**src/rtl/gpr_file_mp_if.sv**
```systemverilog
// rtl/gpr_file_mp_if.sv - port bundle between the MIPS datapath and gpr_file_mp
//
// Signals (master = datapath, slave = register file):
//   ra/rb/rc_addr  master->slave  read addresses (rs, rt, aux)
//   ra/rb/rc_data  slave->master  combinational read data
//   ra/rb/rc_busy  slave->master  scoreboard busy bit of the addressed register
//   w0_en/addr/data master->slave ALU writeback
//   w1_en/addr/data master->slave load writeback, also clears busy[w1_addr]
//   bs_en/bs_addr  master->slave  load issued, sets busy[bs_addr]
//   err_waw        slave->master  sticky write-after-write hazard flag
interface gpr_file_mp_if #(
  parameter int DATA_W = 32,
  parameter int ADDR_W = 5
);
  logic [ADDR_W-1:0] ra_addr;
  logic [ADDR_W-1:0] rb_addr;
  logic [ADDR_W-1:0] rc_addr;
  logic [DATA_W-1:0] ra_data;
  logic [DATA_W-1:0] rb_data;
  logic [DATA_W-1:0] rc_data;
  logic              ra_busy;
  logic              rb_busy;
  logic              rc_busy;
  logic              w0_en;
  logic [ADDR_W-1:0] w0_addr;
  logic [DATA_W-1:0] w0_data;
  logic              w1_en;
  logic [ADDR_W-1:0] w1_addr;
  logic [DATA_W-1:0] w1_data;
  logic              bs_en;
  logic [ADDR_W-1:0] bs_addr;
  logic              err_waw;

  modport master (
    output ra_addr, rb_addr, rc_addr,
    output w0_en, w0_addr, w0_data,
    output w1_en, w1_addr, w1_data,
    output bs_en, bs_addr,
    input  ra_data, rb_data, rc_data,
    input  ra_busy, rb_busy, rc_busy,
    input  err_waw
  );

  modport slave (
    input  ra_addr, rb_addr, rc_addr,
    input  w0_en, w0_addr, w0_data,
    input  w1_en, w1_addr, w1_data,
    input  bs_en, bs_addr,
    output ra_data, rb_data, rc_data,
    output ra_busy, rb_busy, rc_busy,
    output err_waw
  );
endinterface

```
**src/rtl/gpr_file_mp.sv**
```systemverilog
// rtl/gpr_file_mp.sv - multi-port MIPS register file with load busy scoreboard
//
// Three combinational read ports, two write ports (w0 = ALU, w1 = load, w1 wins
// on an address collision), a per-register busy bit for outstanding loads and a
// sticky write-after-write error flag.
//
// Ports:
//   clk    posedge clock for all state
//   reset  asynchronous, active-high; clears registers, busy bits and err_waw
//   bus    gpr_file_mp_if.slave bundle (read, write, scoreboard, err_waw)
//
// Parameters: DATA_W register width, ADDR_W address width (2**ADDR_W entries),
// ZERO_REG = 1 makes register 0 a hardwired zero.
//
// Build option: define GPR_BYPASS_EN to forward same-cycle write data (and the
// same-cycle busy clear from w1) onto the read ports. Without it, reads and
// busy come purely from registered state.
module gpr_file_mp #(
  parameter int DATA_W   = 32,
  parameter int ADDR_W   = 5,
  parameter int ZERO_REG = 1
) (
  input logic         clk,
  input logic         reset,
  gpr_file_mp_if.slave bus
);

  localparam int DEPTH = 1 << ADDR_W;
  localparam int NRD   = 3;

  logic [DATA_W-1:0] regs [DEPTH];
  logic [DEPTH-1:0]  busy;
  logic              err_q;

  // True for the hardwired-zero register: never written, never busy, never forwarded.
  function automatic logic is_zero(input logic [ADDR_W-1:0] a);
    return (ZERO_REG != 0) && (a == '0);
  endfunction

  logic w0_ok;
  logic w1_ok;
  logic bs_ok;

  assign w0_ok = bus.w0_en && !is_zero(bus.w0_addr);
  assign w1_ok = bus.w1_en && !is_zero(bus.w1_addr);
  assign bs_ok = bus.bs_en && !is_zero(bus.bs_addr);

  always_ff @(posedge clk or posedge reset) begin
    if (reset) begin
      for (int i = 0; i < DEPTH; i++) begin
        regs[i] <= '0;
      end
      busy  <= '0;
      err_q <= 1'b0;
    end else begin
      // w1 is assigned last so the load result wins an address collision.
      if (w0_ok) regs[bus.w0_addr] <= bus.w0_data;
      if (w1_ok) regs[bus.w1_addr] <= bus.w1_data;
      // Set after clear: a load issued in the same cycle another one returns
      // to that register keeps it busy.
      if (bus.w1_en) busy[bus.w1_addr] <= 1'b0;
      if (bs_ok)     busy[bus.bs_addr] <= 1'b1;
      // The ALU write still lands; the flag only records the hazard.
      if (w0_ok && busy[bus.w0_addr]) err_q <= 1'b1;
    end
  end

  logic [ADDR_W-1:0] rd_addr [NRD];
  logic [DATA_W-1:0] rd_data [NRD];
  logic              rd_busy [NRD];

  assign rd_addr[0] = bus.ra_addr;
  assign rd_addr[1] = bus.rb_addr;
  assign rd_addr[2] = bus.rc_addr;

  always_comb begin
    for (int p = 0; p < NRD; p++) begin
      rd_data[p] = regs[rd_addr[p]];
      rd_busy[p] = busy[rd_addr[p]];
`ifdef GPR_BYPASS_EN
      if (!is_zero(rd_addr[p])) begin
        if (bus.w1_en && (bus.w1_addr == rd_addr[p])) begin
          rd_data[p] = bus.w1_data;
          rd_busy[p] = 1'b0;
        end else if (bus.w0_en && (bus.w0_addr == rd_addr[p])) begin
          rd_data[p] = bus.w0_data;
        end
      end
`endif
      // Reset also masks any forwarded write data on the read ports.
      if (reset || is_zero(rd_addr[p])) begin
        rd_data[p] = '0;
        rd_busy[p] = 1'b0;
      end
    end
  end

  assign bus.ra_data = rd_data[0];
  assign bus.rb_data = rd_data[1];
  assign bus.rc_data = rd_data[2];
  assign bus.ra_busy = rd_busy[0];
  assign bus.rb_busy = rd_busy[1];
  assign bus.rc_busy = rd_busy[2];
  assign bus.err_waw = err_q;

endmodule

```
**src/flat_wrapper.sv**
```systemverilog
// flat-port wrapper written by rule: the top's interface ports become plain ports
module gpr_file_mp_flat 
#(
  parameter int DATA_W   = 32,
  parameter int ADDR_W   = 5,
  parameter int ZERO_REG = 1
)
  (clk, reset, bus_ra_addr, bus_rb_addr, bus_rc_addr, bus_w0_en, bus_w0_addr, bus_w0_data, bus_w1_en, bus_w1_addr, bus_w1_data, bus_bs_en, bus_bs_addr, bus_ra_data, bus_rb_data, bus_rc_data, bus_ra_busy, bus_rb_busy, bus_rc_busy, bus_err_waw);
  gpr_file_mp_if #(.DATA_W(DATA_W), .ADDR_W(ADDR_W)) bus_i ();
  input logic clk;
  input logic reset;
  input wire logic [$bits(bus_i.ra_addr)-1:0] bus_ra_addr;
  input wire logic [$bits(bus_i.rb_addr)-1:0] bus_rb_addr;
  input wire logic [$bits(bus_i.rc_addr)-1:0] bus_rc_addr;
  input wire logic [$bits(bus_i.w0_en)-1:0] bus_w0_en;
  input wire logic [$bits(bus_i.w0_addr)-1:0] bus_w0_addr;
  input wire logic [$bits(bus_i.w0_data)-1:0] bus_w0_data;
  input wire logic [$bits(bus_i.w1_en)-1:0] bus_w1_en;
  input wire logic [$bits(bus_i.w1_addr)-1:0] bus_w1_addr;
  input wire logic [$bits(bus_i.w1_data)-1:0] bus_w1_data;
  input wire logic [$bits(bus_i.bs_en)-1:0] bus_bs_en;
  input wire logic [$bits(bus_i.bs_addr)-1:0] bus_bs_addr;
  output wire logic [$bits(bus_i.ra_data)-1:0] bus_ra_data;
  output wire logic [$bits(bus_i.rb_data)-1:0] bus_rb_data;
  output wire logic [$bits(bus_i.rc_data)-1:0] bus_rc_data;
  output wire logic [$bits(bus_i.ra_busy)-1:0] bus_ra_busy;
  output wire logic [$bits(bus_i.rb_busy)-1:0] bus_rb_busy;
  output wire logic [$bits(bus_i.rc_busy)-1:0] bus_rc_busy;
  output wire logic [$bits(bus_i.err_waw)-1:0] bus_err_waw;
  assign bus_i.ra_addr = bus_ra_addr;
  assign bus_i.rb_addr = bus_rb_addr;
  assign bus_i.rc_addr = bus_rc_addr;
  assign bus_i.w0_en = bus_w0_en;
  assign bus_i.w0_addr = bus_w0_addr;
  assign bus_i.w0_data = bus_w0_data;
  assign bus_i.w1_en = bus_w1_en;
  assign bus_i.w1_addr = bus_w1_addr;
  assign bus_i.w1_data = bus_w1_data;
  assign bus_i.bs_en = bus_bs_en;
  assign bus_i.bs_addr = bus_bs_addr;
  assign bus_ra_data = bus_i.ra_data;
  assign bus_rb_data = bus_i.rb_data;
  assign bus_rc_data = bus_i.rc_data;
  assign bus_ra_busy = bus_i.ra_busy;
  assign bus_rb_busy = bus_i.rb_busy;
  assign bus_rc_busy = bus_i.rc_busy;
  assign bus_err_waw = bus_i.err_waw;
  gpr_file_mp #(.DATA_W(DATA_W), .ADDR_W(ADDR_W), .ZERO_REG(ZERO_REG)) u_core (.clk(clk), .reset(reset), .bus(bus_i));
endmodule
```
**config.mk**
```make
export PLATFORM = asap7
export DESIGN_NAME = gpr_file_mp_flat
export DESIGN_NICKNAME = d
export VERILOG_FILES = /design/src/rtl/gpr_file_mp_if.sv /design/src/rtl/gpr_file_mp.sv /design/src/flat_wrapper.sv
export SDC_FILE = /design/constraint.sdc
export NUM_CORES = 2
export LEC_CHECK = 0
export BUFFER_PORTS_ARGS = -buffer_cell BUFx2_ASAP7_75t_R
export CAP_MARGIN = 5
export CORE_UTILIZATION = 35
export CORNER = WC
export CTS_CLUSTER_SIZE = 20
export DETAILED_ROUTE_END_ITERATION = 8
export PLACE_DENSITY_LB_ADDON = 0.15
export SLEW_MARGIN = 0
export SYNTH_ARGS = -nofsm -noshare
export SYNTH_HDL_FRONTEND = slang
export SYNTH_SLANG_ARGS = --single-unit
```
**constraint.sdc**
```tcl
# times in ps, capacitances in fF
create_clock -name clk -period 11460 [get_ports clk]
set_input_delay 0 -clock clk [delete_from_list [all_inputs] [get_ports clk]]
set_output_delay 0 -clock clk [all_outputs]
set_load 2 [all_outputs]
```
**asap7_excerpts/config.mk**
```make
# From asap7/config.mk (excerpt)
# The design's config.mk overrides what is set with ?=.
export DONT_USE_CELLS          = *x1p*_ASAP7* *xp*_ASAP7*
export DONT_USE_CELLS          += SDF* ICG*
export IO_PLACER_H             ?= M4
export IO_PLACER_V             ?= M5
export PLACE_DENSITY ?= 0.60
export MIN_ROUTING_LAYER       ?= M2
export MIN_CLK_ROUTING_LAYER   ?= M4
export MAX_ROUTING_LAYER       ?= M7
```
**asap7_excerpts/tech.lef**
```lef
# From asap7/lef/asap7_tech_1x_201209.lef (excerpt)
LAYER M1
  TYPE ROUTING ;
  DIRECTION VERTICAL ;
  PITCH 0.036 ;
  WIDTH 0.018 ;
END M1
LAYER M2
  TYPE ROUTING ;
  DIRECTION HORIZONTAL ;
  WIDTH 0.018 ;
  PITCH 0.045 0.036 ;
END M2
LAYER M3
  TYPE ROUTING ;
  DIRECTION VERTICAL ;
  PITCH 0.036 ;
  WIDTH 0.018 ;
END M3
LAYER M4
  TYPE ROUTING ;
  DIRECTION HORIZONTAL ;
  PITCH 0.048 ;
  WIDTH 0.024 ;
END M4
LAYER M5
  TYPE ROUTING ;
  DIRECTION VERTICAL ;
  PITCH 0.048 ;
  WIDTH 0.024 ;
END M5
LAYER M6
  TYPE ROUTING ;
  DIRECTION HORIZONTAL ;
  PITCH 0.064 ;
  WIDTH 0.032 ;
END M6
LAYER M7
  TYPE ROUTING ;
  DIRECTION VERTICAL ;
  PITCH 0.064 ;
  WIDTH 0.032 ;
  TYPE ROUTING ;
  DIRECTION VERTICAL ;
END M7
# From asap7/lef/asap7sc7p5t_28_R_1x_220121a.lef (excerpt)
SITE asap7sc7p5t
  CLASS CORE ;
  SIZE 0.054 BY 0.270 ;
END asap7sc7p5t
```
**asap7_excerpts/setRC.tcl**
```tcl
# From asap7/setRC.tcl (excerpt)
# Resistance in kohm and capacitance in fF, per um of wire. Final timing uses extracted values instead.
set_layer_rc -layer M2 -resistance 4.62311E-02 -capacitance 1.84542E-01
set_layer_rc -layer M3 -resistance 3.63251E-02 -capacitance 1.53955E-01
set_layer_rc -layer M4 -resistance 2.03083E-02 -capacitance 1.89434E-01
set_layer_rc -layer M5 -resistance 1.93005E-02 -capacitance 1.71593E-01
set_layer_rc -layer M6 -resistance 1.18619E-02 -capacitance 1.76146E-01
set_layer_rc -layer M7 -resistance 1.25311E-02 -capacitance 1.47030E-01
set_wire_rc -signal -resistance 3.23151E-02 -capacitance 1.73323E-01
set_wire_rc -clock -resistance 5.13971E-02 -capacitance 1.44549E-01
```
**asap7_excerpts/cells.lib**
```liberty
/* An excerpt, not the whole library; the values are those that the flow read. Cells: for some kinds
   of gate, the type with the most instances after synthesis. It also covers part of the worst setup
   path after synthesis. Delay tables are given for some arcs of that path, cut to the rows and
   columns near its slews and loads. Of an arc's conditions, only those that set its delay on the
   path are kept. Further tables are examples, with their first few index points only. All files
   have the units and conditions of the first. Other cells, attributes and tables are omitted. */
/* asap7/lib/NLDM/asap7sc7p5t_INVBUF_RVT_SS_nldm_220122.lib.gz */
library (asap7sc7p5t_INVBUF_RVT_SS_nldm_211120) {
  delay_model : table_lookup;
  capacitive_load_unit (1,ff);
  leakage_power_unit : "1pW";
  time_unit : "1ps";
  voltage_unit : "1V";
  nom_temperature : 100;
  nom_voltage : 0.63;
  operating_conditions (PVT_0P63V_100C) {
    process : 1;
    temperature : 100;
    voltage : 0.63;
  }
  lu_table_template (delay_template_7x7_x1) {
    variable_1 : input_net_transition;
    variable_2 : total_output_net_capacitance;
  }
  cell (BUFx2_ASAP7_75t_R) {
    area : 0.0729;
    leakage_power () {
      value : 1885.9;
    }
    pin (Y) {
      direction : output;
      function : "A";
      timing () {
        related_pin : "A";
        timing_sense : positive_unate;
        timing_type : combinational;
        cell_rise (delay_template_7x7_x1) {
          index_1 ("10, 20, 40, 80, 160, 320");
          index_2 ("1.44, 2.88, 5.76");
          values ( \
            "26.3042, 31.6256, 41.1868", \
            "29.897, 35.1704, 44.8399", \
            "36.702, 41.9959, 51.6744", \
            "46.8935, 52.3365, 62.1418", \
            "60.9308, 66.7068, 76.5867", \
            "79.8397, 86.3696, 96.8407" \
          );
        }
      }
    }
    pin (A) {
      direction : input;
      capacitance : 0.5065;
    }
  }
  cell (INVx1_ASAP7_75t_R) {
    area : 0.04374;
    leakage_power () {
      value : 707.158;
    }
    pin (Y) {
      direction : output;
      function : "!A";
      timing () {
        related_pin : "A";
        timing_sense : negative_unate;
        timing_type : combinational;
        cell_rise (delay_template_7x7_x1) {
          index_1 ("5, 10");
          index_2 ("23.04, 46.08");
          values ( \
            "152.711, 299.817", \
            "154.471, 301.598" \
          );
        }
      }
    }
    pin (A) {
      direction : input;
      capacitance : 0.578766;
    }
  }
}
/* asap7/lib/NLDM/asap7sc7p5t_OA_RVT_SS_nldm_211120.lib.gz */
library (asap7sc7p5t_OA_RVT_SS_nldm_211120) {
  lu_table_template (delay_template_7x7_x1) {
    variable_1 : input_net_transition;
    variable_2 : total_output_net_capacitance;
  }
  power_lut_template (power_template_7x7_x1) {
    variable_1 : input_transition_time;
    variable_2 : total_output_net_capacitance;
  }
  cell (OA211x2_ASAP7_75t_R) {
    area : 0.11664;
    leakage_power () {
      value : 2244.72;
    }
    pin (Y) {
      direction : output;
      function : "(A1 * B * C) + (A2 * B * C)";
      timing () {
        related_pin : "B";
        timing_sense : positive_unate;
        timing_type : combinational;
        when : "(A1 * !A2 * C)";
        cell_rise (delay_template_7x7_x1) {
          index_1 ("40, 80");
          index_2 ("1.44, 2.88");
          values ( \
            "48.0849, 54.5806", \
            "56.939, 63.5229" \
          );
        }
      }
      internal_power () {
        related_pin : "C";
        when : "(!A1 * A2 * B)";
        rise_power (power_template_7x7_x1) {
          index_1 ("5, 10, 20");
          index_2 ("1.44, 2.88, 5.76");
          values ( \
            "0.144204, 0.147983, 0.153356", \
            "0.143526, 0.147316, 0.152739", \
            "0.142332, 0.146423, 0.15177" \
          );
        }
      }
    }
    pin (A1) {
      direction : input;
      capacitance : 0.452518;
    }
    pin (A2) {
      direction : input;
      capacitance : 0.481403;
    }
    pin (B) {
      direction : input;
      capacitance : 0.364942;
    }
    pin (C) {
      direction : input;
      capacitance : 0.375156;
    }
  }
  cell (OA21x2_ASAP7_75t_R) {
    area : 0.10206;
    pin (Y) {
      direction : output;
      function : "(A1 * B) + (A2 * B)";
      timing () {
        related_pin : "B";
        timing_sense : positive_unate;
        timing_type : combinational;
        when : "(A1 * !A2)";
        cell_rise (delay_template_7x7_x1) {
          index_1 ("80, 160, 320");
          index_2 ("1.44, 2.88");
          values ( \
            "48.4416, 54.4008", \
            "60.4605, 66.692", \
            "77.876, 84.6309" \
          );
        }
      }
    }
    pin (A1) {
      direction : input;
      capacitance : 0.513005;
    }
    pin (A2) {
      direction : input;
      capacitance : 0.542924;
    }
    pin (B) {
      direction : input;
      capacitance : 0.531608;
    }
  }
}
/* asap7/lib/NLDM/asap7sc7p5t_SEQ_RVT_SS_nldm_220123.lib */
library (asap7sc7p5t_SEQ_RVT_SS_nldm_220123) {
  power_lut_template (passive_power_template_7x1) {
    variable_1 : input_transition_time;
  }
  cell (DFFASRHQNx1_ASAP7_75t_R) {
    area : 0.37908;
    leakage_power () {
      value : 4004.39;
    }
    pin (QN) {
      direction : output;
      function : "IQN";
    }
    pin (CLK) {
      direction : input;
      capacitance : 0.433982;
      internal_power () {
        when : "(!D * !RESETN * !SETN * !QN)";
        rise_power (passive_power_template_7x1) {
          index_1 ("5, 10, 20");
          values ( \
            "0.212268, 0.210696, 0.208206" \
          );
        }
      }
    }
    pin (D) {
      direction : input;
      capacitance : 0.527811;
    }
    pin (RESETN) {
      direction : input;
      capacitance : 0.704025;
    }
    pin (SETN) {
      direction : input;
      capacitance : 1.02641;
    }
    ff (IQN,IQNN) {
      clear : "!SETN";
      clocked_on : "CLK";
      next_state : "!D";
      preset : "!RESETN";
    }
  }
}
/* asap7/lib/NLDM/asap7sc7p5t_SIMPLE_RVT_SS_nldm_211120.lib.gz */
library (asap7sc7p5t_SIMPLE_RVT_SS_nldm_211120) {
  cell (NAND2x1_ASAP7_75t_R) {
    area : 0.08748;
    leakage_power () {
      value : 1019.9;
    }
    pin (Y) {
      direction : output;
      function : "(!A) + (!B)";
    }
    pin (A) {
      direction : input;
      capacitance : 0.924899;
    }
    pin (B) {
      direction : input;
      capacitance : 0.924444;
    }
  }
}
```
Word level (Yosys, flattened, before mapping) --
Cells that the tools add are included. W data, S select, Z words.
Word-level totals: flip-flop bits (word level) 1057, input port bits 99, output and inout bits 100, logic and storage cells 114
Operators by class: order comparisons 15, muxes and demuxes 37, bitwise gates (word level) 8, reductions and logical operators 20
Operator list (number):
- $bwmux W1024 | 2
- $mux W1024 | 2
- $bmux W32 S5 | 3
- $mux W32 | 13
- $demux W32 S5 | 2
- $lt A5 B6 Y1 const B | 6
- $and A32 B32 Y32 | 1
- $not A32 Y32 | 1
- $or A32 B32 Y32 | 1
- $ge A6 B6 Y1 const B | 5
- $logic_not A5 Y1 | 6
- $not A5 Y6 | 5
- $bmux W1 S5 | 4
- $lt A6 B1 Y1 const B | 2
- $demux W1 S5 | 2
- $ge A5 B1 Y1 const B | 2
- $mux W1 | 9
- $logic_and A1 B1 Y1 | 8
- $logic_not A1 Y1 | 3
- $logic_or A1 B1 Y1 | 3

Longest topological paths before layout --
depth after elaboration 9, mapped depth 11, gate-level depth less buffers 6

Least setup slack after synthesis --
Ideal clock, no wire load.
path type in2out, start point in reset, end point out bus_ra_data[2], arrival 5966.2 ps, required time 11460.0 ps, path slack 5493.8 ps, stages 5, path buffers 2, path through INVx1 > OA21x2 > BUFx2 > OA211x2 > BUFx2
Between the ends: cells in the longest elaborated chain, start to end 2
Ends and longest elaborated chain:
- from (decl) | line flat_wrapper.sv:11 | input logic reset;
- $logic_or A1 B1 Y1 | line gpr_file_mp.sv:91 | if (reset || is_zero(rd_addr[p])) begin
- $mux W32 | line gpr_file_mp.sv:91
- to (decl) | line flat_wrapper.sv:23 | output wire logic [$bits(bus_i.ra_data)-1:0] bus_ra_data;
No other way between the ends.

The excerpt's cells in the synthesized netlist --
Instances and area:
- NAND2x1 | number 1554, total area 135.944 um^2
- OA211x2 | number 1382, total area 161.196 um^2
- BUFx2 | number 1064, total area 77.566 um^2
- DFFASRHQNx1 | number 1025, total area 388.557 um^2
- INVx1 | number 813, total area 35.561 um^2
- OA21x2 | number 770, total area 78.586 um^2
- other types (28) | number 3345, total area 371.965 um^2
- all cells | number 9953, total area 1249.375 um^2

Slew, load and delay along the worst setup path after synthesis --
Ideal clock, no wire load.
Start of the path: path type in2out, input arrival 0.0 ps
Arcs:
- INVx1 | pins A->Y, edge in and out fall->rise, input slew 0.0 ps, output load 722.61 fF, arc delay 4616.9 ps
- OA21x2 | pins B->Y, edge in and out rise->rise, input slew 10190.1 ps, output load 2.62 fF, arc delay 1184.3 ps
- BUFx2 | pins A->Y, edge in and out rise->rise, input slew 315.6 ps, output load 3.98 fF, arc delay 89.8 ps
- OA211x2 | pins B->Y, edge in and out rise->rise, input slew 42.9 ps, output load 0.51 fF, arc delay 44.5 ps
- BUFx2 | pins A->Y, edge in and out rise->rise, input slew 16.3 ps, output load 2.00 fF, arc delay 30.6 ps
End of the path: arrival 5966.2 ps, required time 11460.0 ps, path slack 5493.8 ps

==> summary.md <==
| Metric | Value |
|---|---|
| Max Cap Viol | 0 |
| CP delay by family, top | buffers and inverters |
| Pre-Repair DR Iteration Count | 8 |
| Core Area | 0.00354 mm² |
| CTS sink count | 1025 |
| Synth warn | 1 |
| VDD IR max | 0.000218 V |
| CTS H-Tree Depth | 3 |
| Final #Nets | 10800 |
| Largest area contributor in the netlist | DFFASRHQNx1 |
| Post-Place Worst Slack | 10553 ps |
| Post-layout util | 37.7% |
| Worst Setup Start Kind | input pin |
| Post-Place Cells | 10900 |
| Least-Margin Pin Slew | 329 ps |
| Static leakage power | 12400 nW |
| PortBufs | 198 |
| Total CTS buffers | 75 |
| Simple logic cell fraction of the synthesized area | 20.6% |
| Post-synthesis adder-cell area fraction | 0% |
| Remaining antenna violation count | 0 |
| Top Ports | 199 |
| Worst path bufs/invs | 6 |
| Max-slew headroom | -2.69% |
| Routed length per instance | 5.79 µm |
| Die X | 61.7 µm |
| DIE AREA | 0.00381 mm² |
| WP depth | 11 |
| Post-synthesis xor/xnor area fraction | 0% |
| Crit path time final | 950 ps |
| Synth Instances | 9953 |
| Setup TNS | 0 ps |
| Critical Path AT | 950 ps |
| Vias in the first global route | 97000 |
| Largest family of logic cells by synthesized area | compound AO/OA/AOI/OAI gates |
| Failing checks | slew limit |
| Final GP Congestion | 0.639 |
| Hold Path Class | in -> reg |
| Worst EP required | 11460 ps |
| CTS Buffer Depth | 4 |
| Synthesized area per cell | 0.126 µm² |
| CP Max Fanout | 53 |
| Clk pin slew, worst setup/hold paths | 24 ps |
| Slowest stage delay, CP | 154 ps |
| Kind of critical path | in -> out |
| Final period utilization | 8.29% |
| Clk_skew | 8.77 ps |
| Die Ht | 61.7 µm |
| R2r worst-path depth | 7 |
| Final setup violation count | 0 |
| CTS tree | done |
| Row count | 220 |
| DR vias/cell | 11.0 |
| Layout cell share with drive strength beyond 1 | 36.5% |
| Area Overhead vs Synth | 6.93% |
| Compound-Gate Fraction of Synth Area | 37.8% |
| Synth top area share | 31.1% |
| DRT iter0 DRCs | 4989 |
| Max stage delay cell, worst path | BUFx2 |
| FMAX | 1050 MHz |
| Mapped Area | 0.00125 mm² |
| Power per cell area | 288 mW/mm² |
| # DRC | 0 |
| Yosys reg bits | 1025 |
| GRT overflow | 0 |
| RSZ-0062 raised after global routing | no |
| Synth top area cells | DFFASRHQNx1 31%, OA211x2 13%, NAND2x1 11% |
| Status | finished, violations left |
| CTS Root Cell | BUFx16f |
| Distinct cells, synth | 34 |
| Clock network latency to the later pin of the worst-skew pair | 166 ps |
| Overall Global Routing Usage | 19.7% |
| Post-Layout Cell Count | 11500 |
| Post-Route WL | 66400 µm |
| Hold depth | 5 |
| First-pass GRT wire length | 84200 µm |
| Sequential area share after synthesis | 31.1% |
| Critical Path End Type | output pin |
| Vias | 126000 |
| Slew Viols, Final | 28 |
| Largest net degree at the start of global routing | 76 |
| Final Hold Fails | 0 |
| Crit-path cells | BUFx8 > BUFx5 > BUFx5 > BUFx3 > BUFx2 > NAND2x1 > OA211x2 > OA21x2 > OR4x1 > AO32x1 > BUFx2 |
| Effective utilization at floorplan | 35.2% |
| Antenna cell count | 0 |
| Post-route setup slack | 10510 ps |
| Detailed Place HPWL | 39400 µm |
[sequential cells by signal (all words and copies together), names as in the netlist]
name                flops
u_core.bus.err_waw      1
u_core.regs           992
u_core.busy            32
[worst paths after layout]
check / startpoint / to / slack (ps)
worst max-delay path: bus_rc_addr[0] / bus_rc_data[0] / 10510
worst min register to register: u_core.regs[977] / u_core.regs[977] / 93
min in group asynchronous: reset / u_core.regs[792] / 41
worst max register to register: u_core.busy[11] / u_core.bus.err_waw / 11041
max in group asynchronous: reset / u_core.regs[480] / 10986
worst min-delay path: bus_w1_data[9] / u_core.regs[361] / 25
[what timing repair did]
action,in CTS,in global routing
resized for setup,0,0
setup buffers,0,0
hold endpoints to repair,1109,0
setup endpoints to repair,0,0
hold buffers,403,0
[cell type report]
cell class	count	area, µm²
clock inverter	13	1.62
clock buffer	116	39.3
timing repair buffer	932	75.4
tie	1025	44.8
tap	662	19.3
sequential	1025	389
multi-input combinational	6869	730
inverter	815	36.4
fill	17700	2210
[synthesized netlist by cell type]
library cell	count
NAND2x1	1554
OA211x2	1382
BUFx2	1064
DFFASRHQNx1	1025
INVx1	813
OA21x2	770
AO221x1	498
NOR2x1	485
AO21x1	443
AND2x2	418
AOI21x1	334
AO222x2	273
OR3x1	178
BUFx3	149
OR4x1	120
AND3x1	114
AO32x1	113
AOI22x1	87
OR5x1	34
OAI22x1	27
BUFx4f	22
OA222x2	12
AO22x1	9
AOI221x1	8
AND4x1	5
BUFx6f	4
BUFx12f	3
INVx2	2
OR2x2	2
AOI211x1	1
BUFx5	1
NOR2x2	1
NOR3x1	1
TIEHIx1	1
[worst min-delay path, cell delays in order]
cell and delay (ps):
BUFx2 23, BUFx2 28, BUFx2 39, BUFx2 72, OA21x2 52
[layout by cell type (no fill, tap or decap), drive strengths merged, types with 120 or more instances in the layout]
master     instances
AND2             418
AO21             443
AO221            498
AO222            273
AOI21            334
BUF             1048
DFFASRHQN       1025
INV              826
NAND2           1554
NOR2             486
OA21             770
OA211           1382
OR3              178
OR4              120
TIEHI           1025
[per-layer routing]
metal | wire [µm] | vias to the layer above | GRT usage (%) | share of wire, %
M1 | - | 36600 | - | -
M6 | 116 | 20 | 0.145 | 0.17
M2 | 19900 | 71700 | 41.3 | 30
M3 | 29400 | 15900 | 37.3 | 44
M7 | 29 | - | 0.0560 | 0.044
M5 | 3720 | 106 | 6.61 | 5.6
M4 | 13100 | 2002 | 12.2 | 20
[power breakdown]
group | total, W | switching [W] | internal, W
clock | 0.0000975 | 0.0000362 | 0.0000604
combinational | 0.000150 | 0.0000647 | 0.0000767
sequential | 0.000137 | 0.0000273 | 0.000107
total | 0.000384 | 0.000128 | 0.000244
[through the flow]
stage | area, µm² | power (W) | hold slack, ps
3_5_place_dp | 1270 | 0.000279 | 69.8
6_report | 1340 | 0.000384 | 24.6
4_1_cts | 1340 | 0.000379 | 0.303
5_1_grt | 1340 | 0.000391 | 16.2
3_3_place_gp | 1270 | 0.000278 | 69.3
2_1_floorplan | 1290 | 0.000264 | 15.9
[cells by family after synthesis]
logic type	Yosys count
AND/OR/NAND/NOR	2912
other	1
buffers and inverters	2058
flip-flops	1025
AO/OA/AOI/OAI	3957
No activity file was read; power rests on OpenSTA's default activity.
